[config.mk]
export PLATFORM = asap7
export DESIGN_NAME = crop_window_scaler
export DESIGN_NICKNAME = d
export VERILOG_FILES = /design/src/rtl/crop_pkg.sv /design/src/rtl/crop_axis_clamp.sv /design/src/rtl/crop_window_scaler.sv
export SDC_FILE = /design/constraint.sdc
export NUM_CORES = 1
export LEC_CHECK = 0
export ABC_AREA = 1
export BUFFER_PORTS_ARGS = -buffer_cell BUFx4_ASAP7_75t_R
export CAP_MARGIN = 10
export CORE_AREA = 2 2 23 23.2
export CORNER = TC
export DETAILED_ROUTE_END_ITERATION = 8
export DIE_AREA = 0 0 25 25.2
export SYNTH_ARGS = -nofsm -noshare
export SYNTH_HDL_FRONTEND = slang
export SYNTH_SLANG_ARGS = --single-unit
[constraint.sdc]
# times in ps, capacitances in fF
create_clock -name clk -period 780 [get_ports clk]
set_clock_uncertainty 10 [all_clocks]
set_input_delay 156 -clock clk [delete_from_list [all_inputs] [get_ports clk]]
set_output_delay 156 -clock clk [all_outputs]
set_load 1 [all_outputs]
[src/rtl/crop_pkg.sv]
// Shared geometry defaults and controller state encoding for the crop window scaler.
package crop_pkg;

  localparam int DEF_IMG_W      = 1280;
  localparam int DEF_IMG_H      = 720;
  localparam int DEF_WIN_W      = 300;
  localparam int DEF_WIN_H      = 150;
  localparam int DEF_NUM_SCALES = 3;
  localparam int DEF_STEP_W     = 40;
  localparam int DEF_STEP_H     = 20;
  localparam int DEF_COORD_W    = 12;

  typedef enum logic [1:0] {
    ST_IDLE = 2'd0,
    ST_CALC = 2'd1,
    ST_OUT  = 2'd2
  } state_t;

endpackage

[src/rtl/crop_axis_clamp.sv]
// One image axis: places a window of the given size around the centre, kept inside [0, LIMIT-1].
module crop_axis_clamp #(
  parameter int COORD_W = 12,
  parameter int LIMIT   = 1280
) (
  input  logic [COORD_W-1:0] centre,
  input  logic [COORD_W:0]   size,
  output logic [COORD_W-1:0] start_pos,
  output logic [COORD_W-1:0] end_pos,
  output logic [COORD_W-1:0] rel_pos
);

  localparam int IW = COORD_W + 2;
  localparam logic signed [IW-1:0] LIM  = IW'(LIMIT);
  localparam logic signed [IW-1:0] ZERO = '0;
  localparam logic signed [IW-1:0] ONE  = IW'(1);

  logic signed [IW-1:0] c_s, sz_s, lo, hi, st;

  always_comb begin
    c_s  = signed'({2'b00, centre});
    sz_s = signed'({1'b0, size});
    lo   = c_s - (sz_s >>> 1);
    hi   = LIM - sz_s;
    // lower bound first, then upper: the upper bound wins near the far edge
    if (lo < ZERO)    st = ZERO;
    else if (lo > hi) st = hi;
    else              st = lo;
    start_pos = COORD_W'(st);
    end_pos   = COORD_W'(st + sz_s - ONE);
    rel_pos   = COORD_W'(c_s - st);
  end

endmodule

[src/rtl/crop_window_scaler.sv]
// Emits NUM_SCALES nested crop windows around a requested centre, one per handshake.
// state | meaning: IDLE wait for start; CALC register window for scl_q; OUT present window until accepted
module crop_window_scaler
  import crop_pkg::*;
#(
  parameter int IMG_W      = DEF_IMG_W,
  parameter int IMG_H      = DEF_IMG_H,
  parameter int WIN_W      = DEF_WIN_W,
  parameter int WIN_H      = DEF_WIN_H,
  parameter int NUM_SCALES = DEF_NUM_SCALES,
  parameter int STEP_W     = DEF_STEP_W,
  parameter int STEP_H     = DEF_STEP_H,
  parameter int COORD_W    = DEF_COORD_W
) (
  input  logic               clk,
  input  logic               rst,
  input  logic               start,
  output logic               start_ready,
  input  logic [15:0]        mid_x,
  input  logic [15:0]        mid_y,
  output logic               out_valid,
  input  logic               out_ready,
  output logic [3:0]         scale_idx,
  output logic               last,
  output logic [COORD_W-1:0] x_start,
  output logic [COORD_W-1:0] x_end,
  output logic [COORD_W-1:0] y_start,
  output logic [COORD_W-1:0] y_end,
  output logic [COORD_W-1:0] rel_x,
  output logic [COORD_W-1:0] rel_y
);

  if ((WIN_W % 2) != 0 || (WIN_H % 2) != 0 || (STEP_W % 2) != 0 || (STEP_H % 2) != 0)
  begin : g_bad_even
    $error("crop_window_scaler: WIN_W, WIN_H, STEP_W and STEP_H must be even");
  end
  if ((NUM_SCALES % 2) == 0 || NUM_SCALES < 1 || NUM_SCALES > 15) begin : g_bad_scales
    $error("crop_window_scaler: NUM_SCALES must be odd and within 1..15");
  end

  localparam logic [3:0] LAST_IDX = 4'(NUM_SCALES - 1);

  function automatic logic [COORD_W:0] scale_size(input int base, input int step,
                                                   input int idx, input int lim);
    int v;
    v = base + (idx - (NUM_SCALES - 1) / 2) * step;
    if (v < 2)        v = 2;
    else if (v > lim) v = lim;
    return (COORD_W + 1)'(v);
  endfunction

  state_t             state_q, state_d;
  logic [3:0]         scl_q;
  logic               last_q;
  logic [COORD_W-1:0] cx_q, cy_q, cx_next, cy_next;
  logic [COORD_W:0]   size_w, size_h;
  logic [COORD_W-1:0] xs_c, xe_c, rx_c, ys_c, ye_c, ry_c;

  always_comb begin
    cx_next = (int'(mid_x) > IMG_W - 1) ? COORD_W'(IMG_W - 1) : COORD_W'(mid_x);
    cy_next = (int'(mid_y) > IMG_H - 1) ? COORD_W'(IMG_H - 1) : COORD_W'(mid_y);
    size_w  = scale_size(WIN_W, STEP_W, int'(scl_q), IMG_W);
    size_h  = scale_size(WIN_H, STEP_H, int'(scl_q), IMG_H);
  end

  crop_axis_clamp #(.COORD_W(COORD_W), .LIMIT(IMG_W)) u_clamp_x (
    .centre(cx_q), .size(size_w), .start_pos(xs_c), .end_pos(xe_c), .rel_pos(rx_c)
  );

  crop_axis_clamp #(.COORD_W(COORD_W), .LIMIT(IMG_H)) u_clamp_y (
    .centre(cy_q), .size(size_h), .start_pos(ys_c), .end_pos(ye_c), .rel_pos(ry_c)
  );

  always_comb begin
    state_d = state_q;
    case (state_q)
      ST_IDLE: if (start) state_d = ST_CALC;
      ST_CALC: state_d = ST_OUT;
      ST_OUT:  if (out_ready) state_d = (scl_q == LAST_IDX) ? ST_IDLE : ST_CALC;
      default: state_d = ST_IDLE;
    endcase
  end

  assign start_ready = (state_q == ST_IDLE);
  assign out_valid   = (state_q == ST_OUT);
  assign last        = last_q && (state_q == ST_OUT);

  always_ff @(posedge clk) begin
    if (rst) begin
      state_q   <= ST_IDLE;
      scl_q     <= '0;
      cx_q      <= '0;
      cy_q      <= '0;
      scale_idx <= '0;
      last_q    <= 1'b0;
      x_start   <= '0;
      x_end     <= '0;
      y_start   <= '0;
      y_end     <= '0;
      rel_x     <= '0;
      rel_y     <= '0;
    end else begin
      state_q <= state_d;
      if (state_q == ST_IDLE && start) begin
        cx_q  <= cx_next;
        cy_q  <= cy_next;
        scl_q <= '0;
      end
      // outputs only change here, so they are frozen for the whole OUT stall
      if (state_q == ST_CALC) begin
        x_start   <= xs_c;
        x_end     <= xe_c;
        y_start   <= ys_c;
        y_end     <= ye_c;
        rel_x     <= rx_c;
        rel_y     <= ry_c;
        scale_idx <= scl_q;
        last_q    <= (scl_q == LAST_IDX);
      end
      if (state_q == ST_OUT && out_ready && scl_q != LAST_IDX) scl_q <= scl_q + 4'd1;
    end
  end

endmodule
# Word-level counts from Yosys, hierarchy flattened
# Cells that the tools add are included.
# totals
input_bits,36
reg_bits,107
output_inout_bits,79
elab_cells,67
# op_classes
multipliers,2
eq_ne,6
muxes,16
order_cmp,10
reduce_logical,7
n_addsub,14
# ops
operator,n
$mux W12,6
$mux W13,4
$gt A13 B14 Y1,2
$lt A13 B1 Y1 const B,2
$sub A12 B12 Y13,2
$add A12 B12 Y12,2
$sub A12 B12 Y12,2
$sub A12 B2 Y12 const B,2
$mul A5 B4 Y9 const B,2
$gt A16 B10 Y1 const B,1
$gt A16 B11 Y1 const B,1
$sub A10 B13 Y14 const A,1
$sub A11 B13 Y14 const A,1
$add A10 B12 Y13 const A,1
$gt A13 B12 Y1 const B,1
$lt A13 B3 Y1 const B,1
$add A9 B11 Y12 const A,1
$gt A12 B11 Y1 const B,1
$lt A12 B3 Y1 const B,1
$mux W4,2
$pmux W2 S3,1
$sub A4 B1 Y5 const B,1
$add A4 B1 Y4 const B,1
$eq A4 B2 Y1 const B,1
other kinds (11),15

# Longest topological paths before layout
# Gate-level depths: netlist of the first run.
# depth
ltp_word,12
ltp_mapped,30

# Hierarchy
# Synthesis of the first run repeated with hierarchy kept, for this count alone.
# hier_totals
cells_unflattened,1750
area_unflattened_um2,191.275
# by_module_without_submodules
module,area_each_um2,instances,seq_area_each_um2,cells_each
crop_window_scaler,67.097,1,30.326,525
crop_axis_clamp at u_clamp_x,63.904,1,0.000,627
crop_axis_clamp at u_clamp_y,60.274,1,0.000,598

# Least setup slack after synthesis of the first run
# Ideal clock, no wire load.
# synth_path
kind,reg-to-reg
startpoint,register scl_q[0]
endpoint,register x_end[9]
setup_slack_ps,39.9
n_path_buf,1
setup_ps,21.6
required_time_ps,748.4
stages_incl_launch_ff,28
period_less_slack_ps,740.1
arrival_time_ps,708.5
path_cell_list,DFFHQNx1 NOR2x2 AOI21x1 NOR2x2 NAND2x1 OAI21x1 AOI21x1 OAI21x1 INVx1 OAI21x1 NAND2x1 INVx1 AOI21x1 OAI21x1 BUFx2 NAND2x1 NAND2x1 XOR2x2 OA21x2 NAND2x1 AND2x2 INVx1 NAND2x1 AOI21x1 FAx1 AO21x1 AO21x1 AOI21x1
# synth_via
elab_chain_cells,12
word_cells_on_any_way,15
classes_between,6 x add/sub; 1 x mul; 4 x order compare; 4 x mux
# synth_rtl
element,line,rtl
from (decl),crop_window_scaler.sv:53,logic [3:0] scl_q;
from (signal assigned),crop_window_scaler.sv:120,if (state_q == ST_OUT && out_ready && scl_q != LAST_IDX) scl_q <= scl_q + 4'd1;
$sub A4 B1 Y5 (*),crop_window_scaler.sv:46,v = base + (idx - (NUM_SCALES - 1) / 2) * step;
$mul A5 B4 Y9 (*),crop_window_scaler.sv:46,
$add A10 B12 Y13 (*),crop_window_scaler.sv:46,
$gt A13 B12 Y1,crop_window_scaler.sv:48,else if (v > lim) v = lim;
$mux W13,crop_window_scaler.sv:48,
$mux W13 (*),crop_window_scaler.sv:47,if (v < 2) v = 2;
$sub A11 B13 Y14 or $sub A12 B12 Y13 (tied branches),"crop_axis_clamp.sv:24, crop_axis_clamp.sv:23",
$gt A13 B14 Y1,crop_axis_clamp.sv:27,else if (lo > hi) st = hi;
$mux W12,crop_axis_clamp.sv:27,
$mux W12,crop_axis_clamp.sv:26,if (lo < ZERO) st = ZERO;
$add A12 B12 Y12 (*),crop_axis_clamp.sv:30,end_pos = COORD_W'(st + sz_s - ONE);
$sub A12 B2 Y12 (*),crop_axis_clamp.sv:30,
to (signal assigned),crop_window_scaler.sv:97,x_end <= '0;
to (signal assigned),crop_window_scaler.sv:112,x_end <= xe_c;
to (decl),crop_window_scaler.sv:26,"output logic [COORD_W-1:0] x_end,"
# Mark *: on every way between the ends. The rest lies on a longest branch, timed or not.
# A chain may end at the register's enable or synchronous reset.

# Final worst setup path of the first run
# Ends and elaborated chain as after synthesis.

==> flow_summary.toml, run 1 <==
[final_layout]
area_growth_pct = 13.2
nets = 1264
num_antenna_cells = 0
drive_gt1_share_pct = 33.1
fin_util_pct = 32.8

[power_and_ir_drop]
clkPwrFrac_pct = 12.5
switching_share_pct = 44.5
power_frac_seq_pct = 24.9
p_per_area_nw_per_um2 = 4910
internal_power_uw = 389
power.leakage_uw = 0.125
p_sw_uw = 311
p_comb_share_pct = 62.6
irDropWorstVdd_uv = 1620

[worst_setup_path]
crit_slowest_cell = "DFFHQNx2"
worstSetupEndpointType = "register"
crit_required_ps = 826
path_class = "register to register"
arrival_ps = 797
critPathMaxFanout = 10
max_stage_delay_ps = 89
cpMostUsedCell = "AOI21x1"
critPathLaunchType = "register"

[placement]
pre_cts_slack_ps = 13.7
numPortBuffers = 105
gp_routability_congestion = 0.625
dp_hpwl_um = 2700

[clock_tree]
cts.path.max_buffers = 2
cts_root_buffer = "BUFx4"
htree_num_levels = 3
insertion_delay_ps = 71
cts_buffers = 9
cts_tree = "done"
cts_sinks = 95
clk_pin_slew_worst_paths_ps = 32
cts_hold_buf = 0

[drt]
vias = 9466
vias_per_cell = 6.88
wl_per_cell_um = 2.39
drt_iter0_markers = 153
routed_wl_um = 3280
drc_errors = 0
ant_nets = 0
drt_pass1_iterations = 4

[floorplan]
fp.coreArea_um2 = 434
rows = 77
initial_core_util_pct = 29.0
io_pins = 115
die_x_um = 25
fp.dieH_um = 25.2
die_area_um2 = 630

[logic_synthesis]
syn_inst = 1113
ys_ff_latch = 95
synth_fa_ha_area_share_pct = 2.51
avgSynthCellArea_um2 = 0.113
synth_top_area_cell = "DFFHQNx1"
synth_compound_area_share_pct = 31.4
synth_comb_area_leader = "compound AO/OA/AOI/OAI gates"
ys_top_cells_by_area = "DFFHQNx1 22%, AOI21x1 9.9%, NAND2x1 7.9%"
async_flop_share_pct = 0
yosysWarnings = 1
synth_xor_xnor_area_share_pct = 7.91
yosys.area.top_type_share_pct = 22.0
yosysMostFrequentCell = "INVx1"
yosysUniqueCellTypes = 36
syn-cell-area_um2 = 126
yosys.area_share.simple_pct = 25.8
synthTopCellsByCount = "189 x INVx1, 113 x NAND2x1, 107 x AOI21x1, 95 x DFFHQNx1, 79 x NOR2x1"
seq_area_frac_synth_pct = 22.0
synth-main-ff-cell = "DFFHQNx1"

[hold_path]
min_path_type = "register to register"

[timing]
final.setup.worst_slack_ps = 28.4
fin_crit_sh_pct = 96.4
worst_pin_slew_ps = 266
clock.fmax_ghz = 1.33
setup_viol = 0
hold_violations = 0
period_needed_ps = 752
slew_headroom_pct = 17.0
slew_viol_final = 0

[flow_run]
cap_violations = 0

[grt]
grt_util_m4_pct = 1.95
grt_pass1_wl_um = 4960
grt_pass1_vias = 8599
globalRoutem2Util_pct = 15.4
grt-ovfl-total = 0
grt_max_degree = 73
grtUsagem3_pct = 11.6
grtUsageTotal_pct = 6.24
gr-max-usage-layer = "M2"

[run_status]
outcome = "finished, final reports clean"
## flip-flops by register name (all words and copies together), names as in the netlist, 10 cells and up
| register | count |
|---|---|
| x_start | 10 |
| y_start | 10 |
| cy_q | 10 |
| x_end | 11 |
| rel_x | 11 |
| cx_q | 11 |
| rel_y | 11 |
| y_end | 10 |
## cells in the final DEF, fill, tap and decap left out, types with 3 or more instances in the layout
| cell type | instances |
|---|---|
| FAx1 | 11 |
| XOR2x2 | 52 |
| OR3x1 | 22 |
| BUFx3 | 31 |
| NOR2x1 | 78 |
| OAI21x1 | 74 |
| BUFx4 | 114 |
| NOR2x2 | 8 |
| AND3x1 | 11 |
| DFFHQNx1 | 92 |
| OA211x2 | 35 |
| TIELOx1 | 9 |
| INVx1 | 185 |
| NAND3x1 | 27 |
| MAJx2 | 7 |
| BUFx6f | 4 |
| OA21x2 | 74 |
| INVx2 | 10 |
| AOI211x1 | 3 |
| NAND2x1 | 113 |
| AO21x1 | 58 |
| NOR3x1 | 16 |
| XNOR2x2 | 9 |
| OAI22x1 | 3 |
| DFFHQNx2 | 3 |
| AND2x2 | 45 |
| AOI21x1 | 107 |
## cell type report
cell class	instances	area, um^2
clock buffers	11	1.24
clock inverters	4	0.671
fillers	2097	292
inverters	196	8.75
multi-input cells	766	85.2
flip-flops and latches	95	27.7
well taps	154	4.49
tie cells	9	0.394
repair buffers	140	14.0
## power groups by stage
stage / registers (uW) / clock network (uW) / logic, uW
floorplan: 178 / 0 / 372
global placement: 181 / 0 / 435
detailed placement: 181 / 0 / 436
CTS: 175 / 89.8 / 437
global route: 176 / 93.7 / 462
finish: 175 / 87.2 / 438
## cells by family after synthesis
| group | Yosys count |
|---|---|
| DFF | 95 |
| AOI/OAI and AO/OA | 359 |
| xor gates and xnor gates | 62 |
| and+or+nand+nor | 327 |
| buffers and inverters | 251 |
| adders and majority gates | 18 |
| other | 1 |
## repair_timing
action | in CTS | in global routing
setup buffers | 0 | 12
resized for setup | 0 | 7
endpoints found under the setup margin | 0 | 12
## worst max-delay path, delay by kind of cell (launching register included)
| family | cells | cell delay, ps |
|---|---|---|
| xor+xnor | 3 | 132 |
| fa+ha+maj | 2 | 60 |
| simple gates | 5 | 83 |
| buf+inv | 5 | 127 |
| flops | 1 | 89 |
| compound gates | 11 | 227 |
## worst paths after layout
| path | start | to | slack [ps] | depth (start not counted) |
|---|---|---|---|---|
| setup / recovery | scl_q[0] | x_end[9] | 28 | 26 |
| hold / removal | rel_y[1] | rel_y[1] | 42 | 1 |
| setup reg to reg | scl_q[0] | x_end[9] | 28 | 26 |
| hold reg to reg | rel_y[1] | rel_y[1] | 42 | 1 |
## metrics by stage
stage	setup TNS, ps	power (uW)	std cells	cell area, um^2	hold slack, ps
after CTS	0	701	1363	141	42.8
after global routing	-2.01	731	1375	143	45.2
after global placement	0	616	1348	139	44.1
after floorplan	0	550	1121	126	41.4
after detailed placement	0	618	1348	139	43.7
final	0	700	1375	143	42.3
## layer usage
layer  up-vias  wire length, um
M3         475             1490
M5           0               80
M2        5165             1390
M7           -                0
M6           0                0
M4          63              323
M1        3763                -
Note: power is estimated with default switching activity, not from simulation.
==> run 2: changes to the inputs <==
ABC_AREA = default   (was 1)
CORE_AREA = 2 2 22.5 22.7   (was 2 2 23 23.2)
DIE_AREA = 0 0 24.5 24.7   (was 0 0 25 25.2)
==> flow_summary.toml, run 2 <==
[clock_tree]
cts_buffers = 9
insertion_delay_ps = 70
cts_tree = "done"
cts_hold_buf = 0
cts_root_buffer = "BUFx4"
cts_sinks = 95
cts.path.max_buffers = 2
htree_num_levels = 3
clk_pin_slew_worst_paths_ps = 32

[timing]
clock.fmax_ghz = 1.31
rsz0062_at_grt = "false"
hold_violations = 0
slew_headroom_pct = 39.0
slew_viol_final = 0
setup_viol = 0
worst_pin_slew_ps = 195
setup_tns_ps = 0
final.setup.worst_slack_ps = 14.0
fin_crit_sh_pct = 98.2
period_needed_ps = 766

[grt]
grt-ovfl-total = 0
grt_pass1_wl_um = 4790
grt_max_degree = 58
grt_pass1_vias = 8316
grtUsageTotal_pct = 6.22

[drt]
vias = 9411
routed_wl_um = 3210
highest_layer = "M5"
wl_m2_um = 1320
drt_iter0_markers = 197
drc_errors = 0
ant_nets = 0
wl_per_cell_um = 2.59
wl_m4_um = 242
vias_per_cell = 7.59
wl_m3_um = 1530
drt_pass1_iterations = 4

[placement]
numPortBuffers = 105
dp_cells = 1215
dp_hpwl_um = 2540
gp_routability_congestion = 0.597
pre_cts_slack_ps = 18.4

[floorplan]
rows = 76
die_area_um2 = 605
fp.dieH_um = 24.7
initial_core_util_pct = 28.6
io_pins = 115
fp.coreArea_um2 = 419
die_x_um = 24.5

[logic_synthesis]
yosysWarnings = 1
yosysMostFrequentCell = "INVx1"
yosysUniqueCellTypes = 47
yosys.area.top_type_share_pct = 23.1
seq_area_frac_synth_pct = 23.1
syn_inst = 1002
ys_ff_latch = 95
synth-main-ff-cell = "DFFHQNx1"
async_flop_share_pct = 0
synthTopCellsByCount = "115 x INVx1, 95 x DFFHQNx1, 88 x AO21x1, 78 x OA21x2, 69 x BUFx2"
synth_top_area_cell = "DFFHQNx1"
ys_top_cells_by_area = "DFFHQNx1 23%, XNOR2x2 8.3%, OA21x2 6.6%"
avgSynthCellArea_um2 = 0.120
syn-cell-area_um2 = 120

[worst_setup_path]
worstSetupEndpointType = "register"
path_class = "register to register"
critPathLaunchType = "register"
critPathMaxFanout = 31
arrival_ps = 810
crit_required_ps = 824

[final_layout]
mostFrequentLayoutCells = "114 x INVx1, 114 x BUFx4, 95 x DFFHQNx1"
drive_gt1_share_pct = 45.2
nFillCells = 1985
num_antenna_cells = 0
area_growth_pct = 12.5
nets = 1130
fin_util_pct = 32.2
instances_no_fill = 1240

[power_and_ir_drop]
internal_power_uw = 390
p_comb_share_pct = 54.7
power.leakage_uw = 0.126
p_sw_uw = 223
p_per_area_nw_per_um2 = 4540
irDropWorstVdd_uv = 1280
switching_share_pct = 36.3
clkPwrFrac_pct = 16.6
power_frac_seq_pct = 28.7

[hold_path]
min_path_type = "register to register"

[run_status]
outcome = "finished, final reports clean"

[flow_run]
cap_violations = 0
[run 2: cell types whose count changed after synthesis, moves of 21 or more]
cell / delta
INVx1: -74
NOR2x1: -49
OAI21x1: -63
BUFx2: +21
XOR2x2: -46
NAND3x1: -24
MAJx2: +22
NAND2x1: -67
OA211x2: +31
XNOR2x2: +53
AOI21x1: -82
AO21x1: +30
[run 2: worst paths after layout]
kind | slack (ps) | start | cells past startpoint | endpoint
hold reg to reg | 56 | x_end[4] | 2 | x_end[4]
setup / recovery | 14 | scl_q[0] | 19 | y_end[9]
setup reg to reg | 14 | scl_q[0] | 19 | y_end[9]
hold / removal | 56 | x_end[4] | 2 | x_end[4]
[run 2: cell type report]
type / instances / area (um^2) / share of cell area (%)
tie cells: 9 / 0.394 / 0.292
clock inverters: 4 / 0.569 / 0.421
flip-flops and latches: 95 / 27.7 / 20.5
repair buffers: 146 / 14.5 / 10.7
clock buffers: 12 / 1.76 / 1.31
well taps: 152 / 4.43 / 3.28
inverters: 117 / 5.16 / 3.82
multi-input cells: 705 / 80.5 / 59.6
[run 2: kinds of logic (layout without fill, tap and decap cells)]
family / after synthesis / count (layout) / share of synthesized area, %
AOI/OAI and AO/OA: 331 / 331 / 31.4
xor gates and xnor gates: 77 / 77 / 10.4
adders and majority gates: 40 / 40 / 5.04
buffers and inverters: 201 / 279 / 9.82
DFF: 95 / 95 / 23.1
other: 1 / 9 / 0.0365
and+or+nand+nor: 257 / 257 / 20.2
[run 2: power by group through the flow]
stage | registers (uW) | logic [uW] | clock network [uW]
after detailed placement | 182 | 335 | 0
after CTS | 176 | 336 | 103
final | 176 | 335 | 102
after floorplan | 179 | 286 | 0
after global placement | 182 | 334 | 0
after global routing | 177 | 351 | 107
[run 2: metal layers]
layer  GRT usage [%]  vias to the layer above
M1                 -                     3589
M4              1.32                       93
M3              12.3                      521
M2              14.8                     5208
M5              1.80                        0
M6                 0                        0
M7                 0                        -
[run 2: worst max-delay path: stages (launching register included)]
cell	delay, ps
DFFHQNx1	70
BUFx10	39
OR2x2	36
XOR2x2	54
OA22x2	33
OA21x2	30
OA31x2	35
XNOR2x2	36
AND2x2	23
AO32x1	39
NAND3x2	26
BUFx3	34
AO22x1	38
AO22x1	38
FAx1	38
OA221x2	39
AO221x1	40
AO221x1	33
AO21x1	25
AOI21x1	12
[run 2: what timing repair did]
action                     in CTS  in global routing
setup buffers                   0                  9
resized for setup               0                  2
setup endpoints to repair       0                  5
[run 2: metrics by stage]
step | total power [uW] | hold WS (ps) | cell area (um^2)
floorplan | 465 | 54.2 | 120
global placement | 516 | 56.4 | 132
detailed placement | 517 | 56.0 | 132
CTS | 615 | 55.7 | 134
global route | 635 | 59.4 | 135
finish | 613 | 55.7 | 135
==> run 3: changes to the inputs <==
SETUP_SLACK_MARGIN = 40.0   (was default)
==> flow_summary.toml, run 3 (synthesis results as in run 2) <==
[floorplan]
io_pins = 115
fp.coreArea_um2 = 419
initial_core_util_pct = 28.6
fp.dieH_um = 24.7
die_x_um = 24.5
die_area_um2 = 605
rows = 76

[worst_setup_path]
ff2ff_path_depth = 22
r2r-end = "x_end[8]"
arrival_ps = 783
worstSetupEndpointType = "register"
reg2reg_slack_ps = 54
crit_start = "scl_q[0]"
path_class = "register to register"
critPathMaxFanout = 13
critPathLaunchType = "register"
rr_startpoint = "scl_q[0]"
crit_required_ps = 836

[power_and_ir_drop]
p_per_area_nw_per_um2 = 4660
power.leakage_uw = 0.131
irDropWorstVdd_uv = 1430

[drt]
vias_per_cell = 7.53
wl_per_cell_um = 2.62
ant_nets = 0
drt_iter0_markers = 221
routed_wl_um = 3280
drc_errors = 0
drt_pass1_iterations = 6
vias = 9440

[clock_tree]
cts_tree = "done"
cts.path.max_buffers = 2
cts_sinks = 95
clk_pin_slew_worst_paths_ps = 29
htree_num_levels = 3
cts_root_buffer = "BUFx4"
cts_hold_buf = 0
insertion_delay_ps = 73
cts_buffers = 9

[final_layout]
drive_gt1_share_pct = 46.6
mostFrequentLayoutCells = "114 x BUFx4, 112 x INVx1, 92 x DFFHQNx1"
num_antenna_cells = 0
design_area_um2 = 137
area_growth_pct = 14.5
layout_commonest_cell = "BUFx4"
nets = 1143

[timing]
slew_viol_final = 0
setup_viol = 0
clock.fmax_ghz = 1.38
slew_headroom_pct = 34.5
fin_crit_sh_pct = 93.1
setup_tns_ps = 0
rsz0062_at_grt = "true"
hold_violations = 0
worst_pin_slew_ps = 210
period_needed_ps = 726

[grt]
grt_max_degree = 52
grt_pass1_wl_um = 4850
grtUsageTotal_pct = 6.38
grt_pass1_vias = 8385
grt-ovfl-total = 0

[run_status]
outcome = "finished, final reports clean"

[placement]
placed_cell_area_um2 = 132
dp_hpwl_um = 2560
numPortBuffers = 105
gp_routability_congestion = 0.602

[flow_run]
cap_violations = 0

[hold_path]
min_path_type = "register to register"
holdPathStages = 2
hold_end = "x_end[4]"
min-delay-start = "x_end[4]"
run 3: where the power goes:
part	switching [uW]	total [uW]	internal, uW
logic	161	342	181
registers	9.54	176	166
clock network	55.9	123	67.4
run 3: critical path: stages, from the launching register on:
cell and delay, ps:
DFFHQNx2 77, BUFx12f 29, OR2x2 29, XOR2x2 48
BUFx3 27, BUFx3 19, NOR2x2 11, OR5x1 46
OA21x2 20, OA211x2 46, OR3x1 34, AND4x2 25
AO21x1 30, OR3x1 31, AND2x2 21, AND2x2 25
OA21x2 31, NOR2x1 11, AO21x1 19, AOI21x1 13
FAx1 50, OR3x1 30, OA211x2 35
run 3: metal layers:
metal	wire length [um]	GRT usage (%)	vias to the layer above
M1	-	-	3618
M6	0	0	0
M7	0	0	-
M2	1320	15.0	5273
M4	269	1.66	89
M3	1580	12.6	460
M5	107	1.80	0
run 3: final cells by class:
type	count	area (um^2)
clock buffers	14	2.51
clock inverters	2	0.423
fillers	1998	281
inverters	117	5.19
multi-input cells	705	80.5
flip-flops and latches	95	27.7
well taps	152	4.43
tie cells	9	0.394
repair buffers	159	16.1
run 3: what timing repair did:
item,CTS,global route
pin swaps,10,9
endpoints found under the hold margin,0,0
setup buffers,14,11
resized for setup,5,7
setup endpoints to repair,6,7
run 3: worst max-delay path by stage:
stage | depth (start not counted) | slack [ps] | to
after floorplan | 21 | 43 | rel_x[10]
final | 22 | 54 | x_end[8]
after CTS | 21 | 44 | rel_y[9]
after detailed placement | 20 | 24 | x_end[8]
after global routing | 21 | 37 | rel_y[9]
after global placement | 19 | 29 | y_end[9]
run 3: per-stage QoR:
| step | util, % | setup slack (ps) | std cells | hold WS (ps) | total power [uW] |
|---|---|---|---|---|---|
| 2_1_floorplan | - | 42.6 | 1010 | 54.2 | 465 |
| 3_3_place_gp | 31.4 | 28.6 | 1212 | 56.3 | 517 |
| 3_5_place_dp | 31.4 | 24.4 | 1212 | 56.2 | 518 |
| 4_1_cts | 32.5 | 43.7 | 1242 | 56.0 | 640 |
| 5_1_grt | 32.8 | 37.1 | 1253 | 58.4 | 665 |
| 6_report | 32.8 | 53.8 | 1253 | 55.8 | 641 |
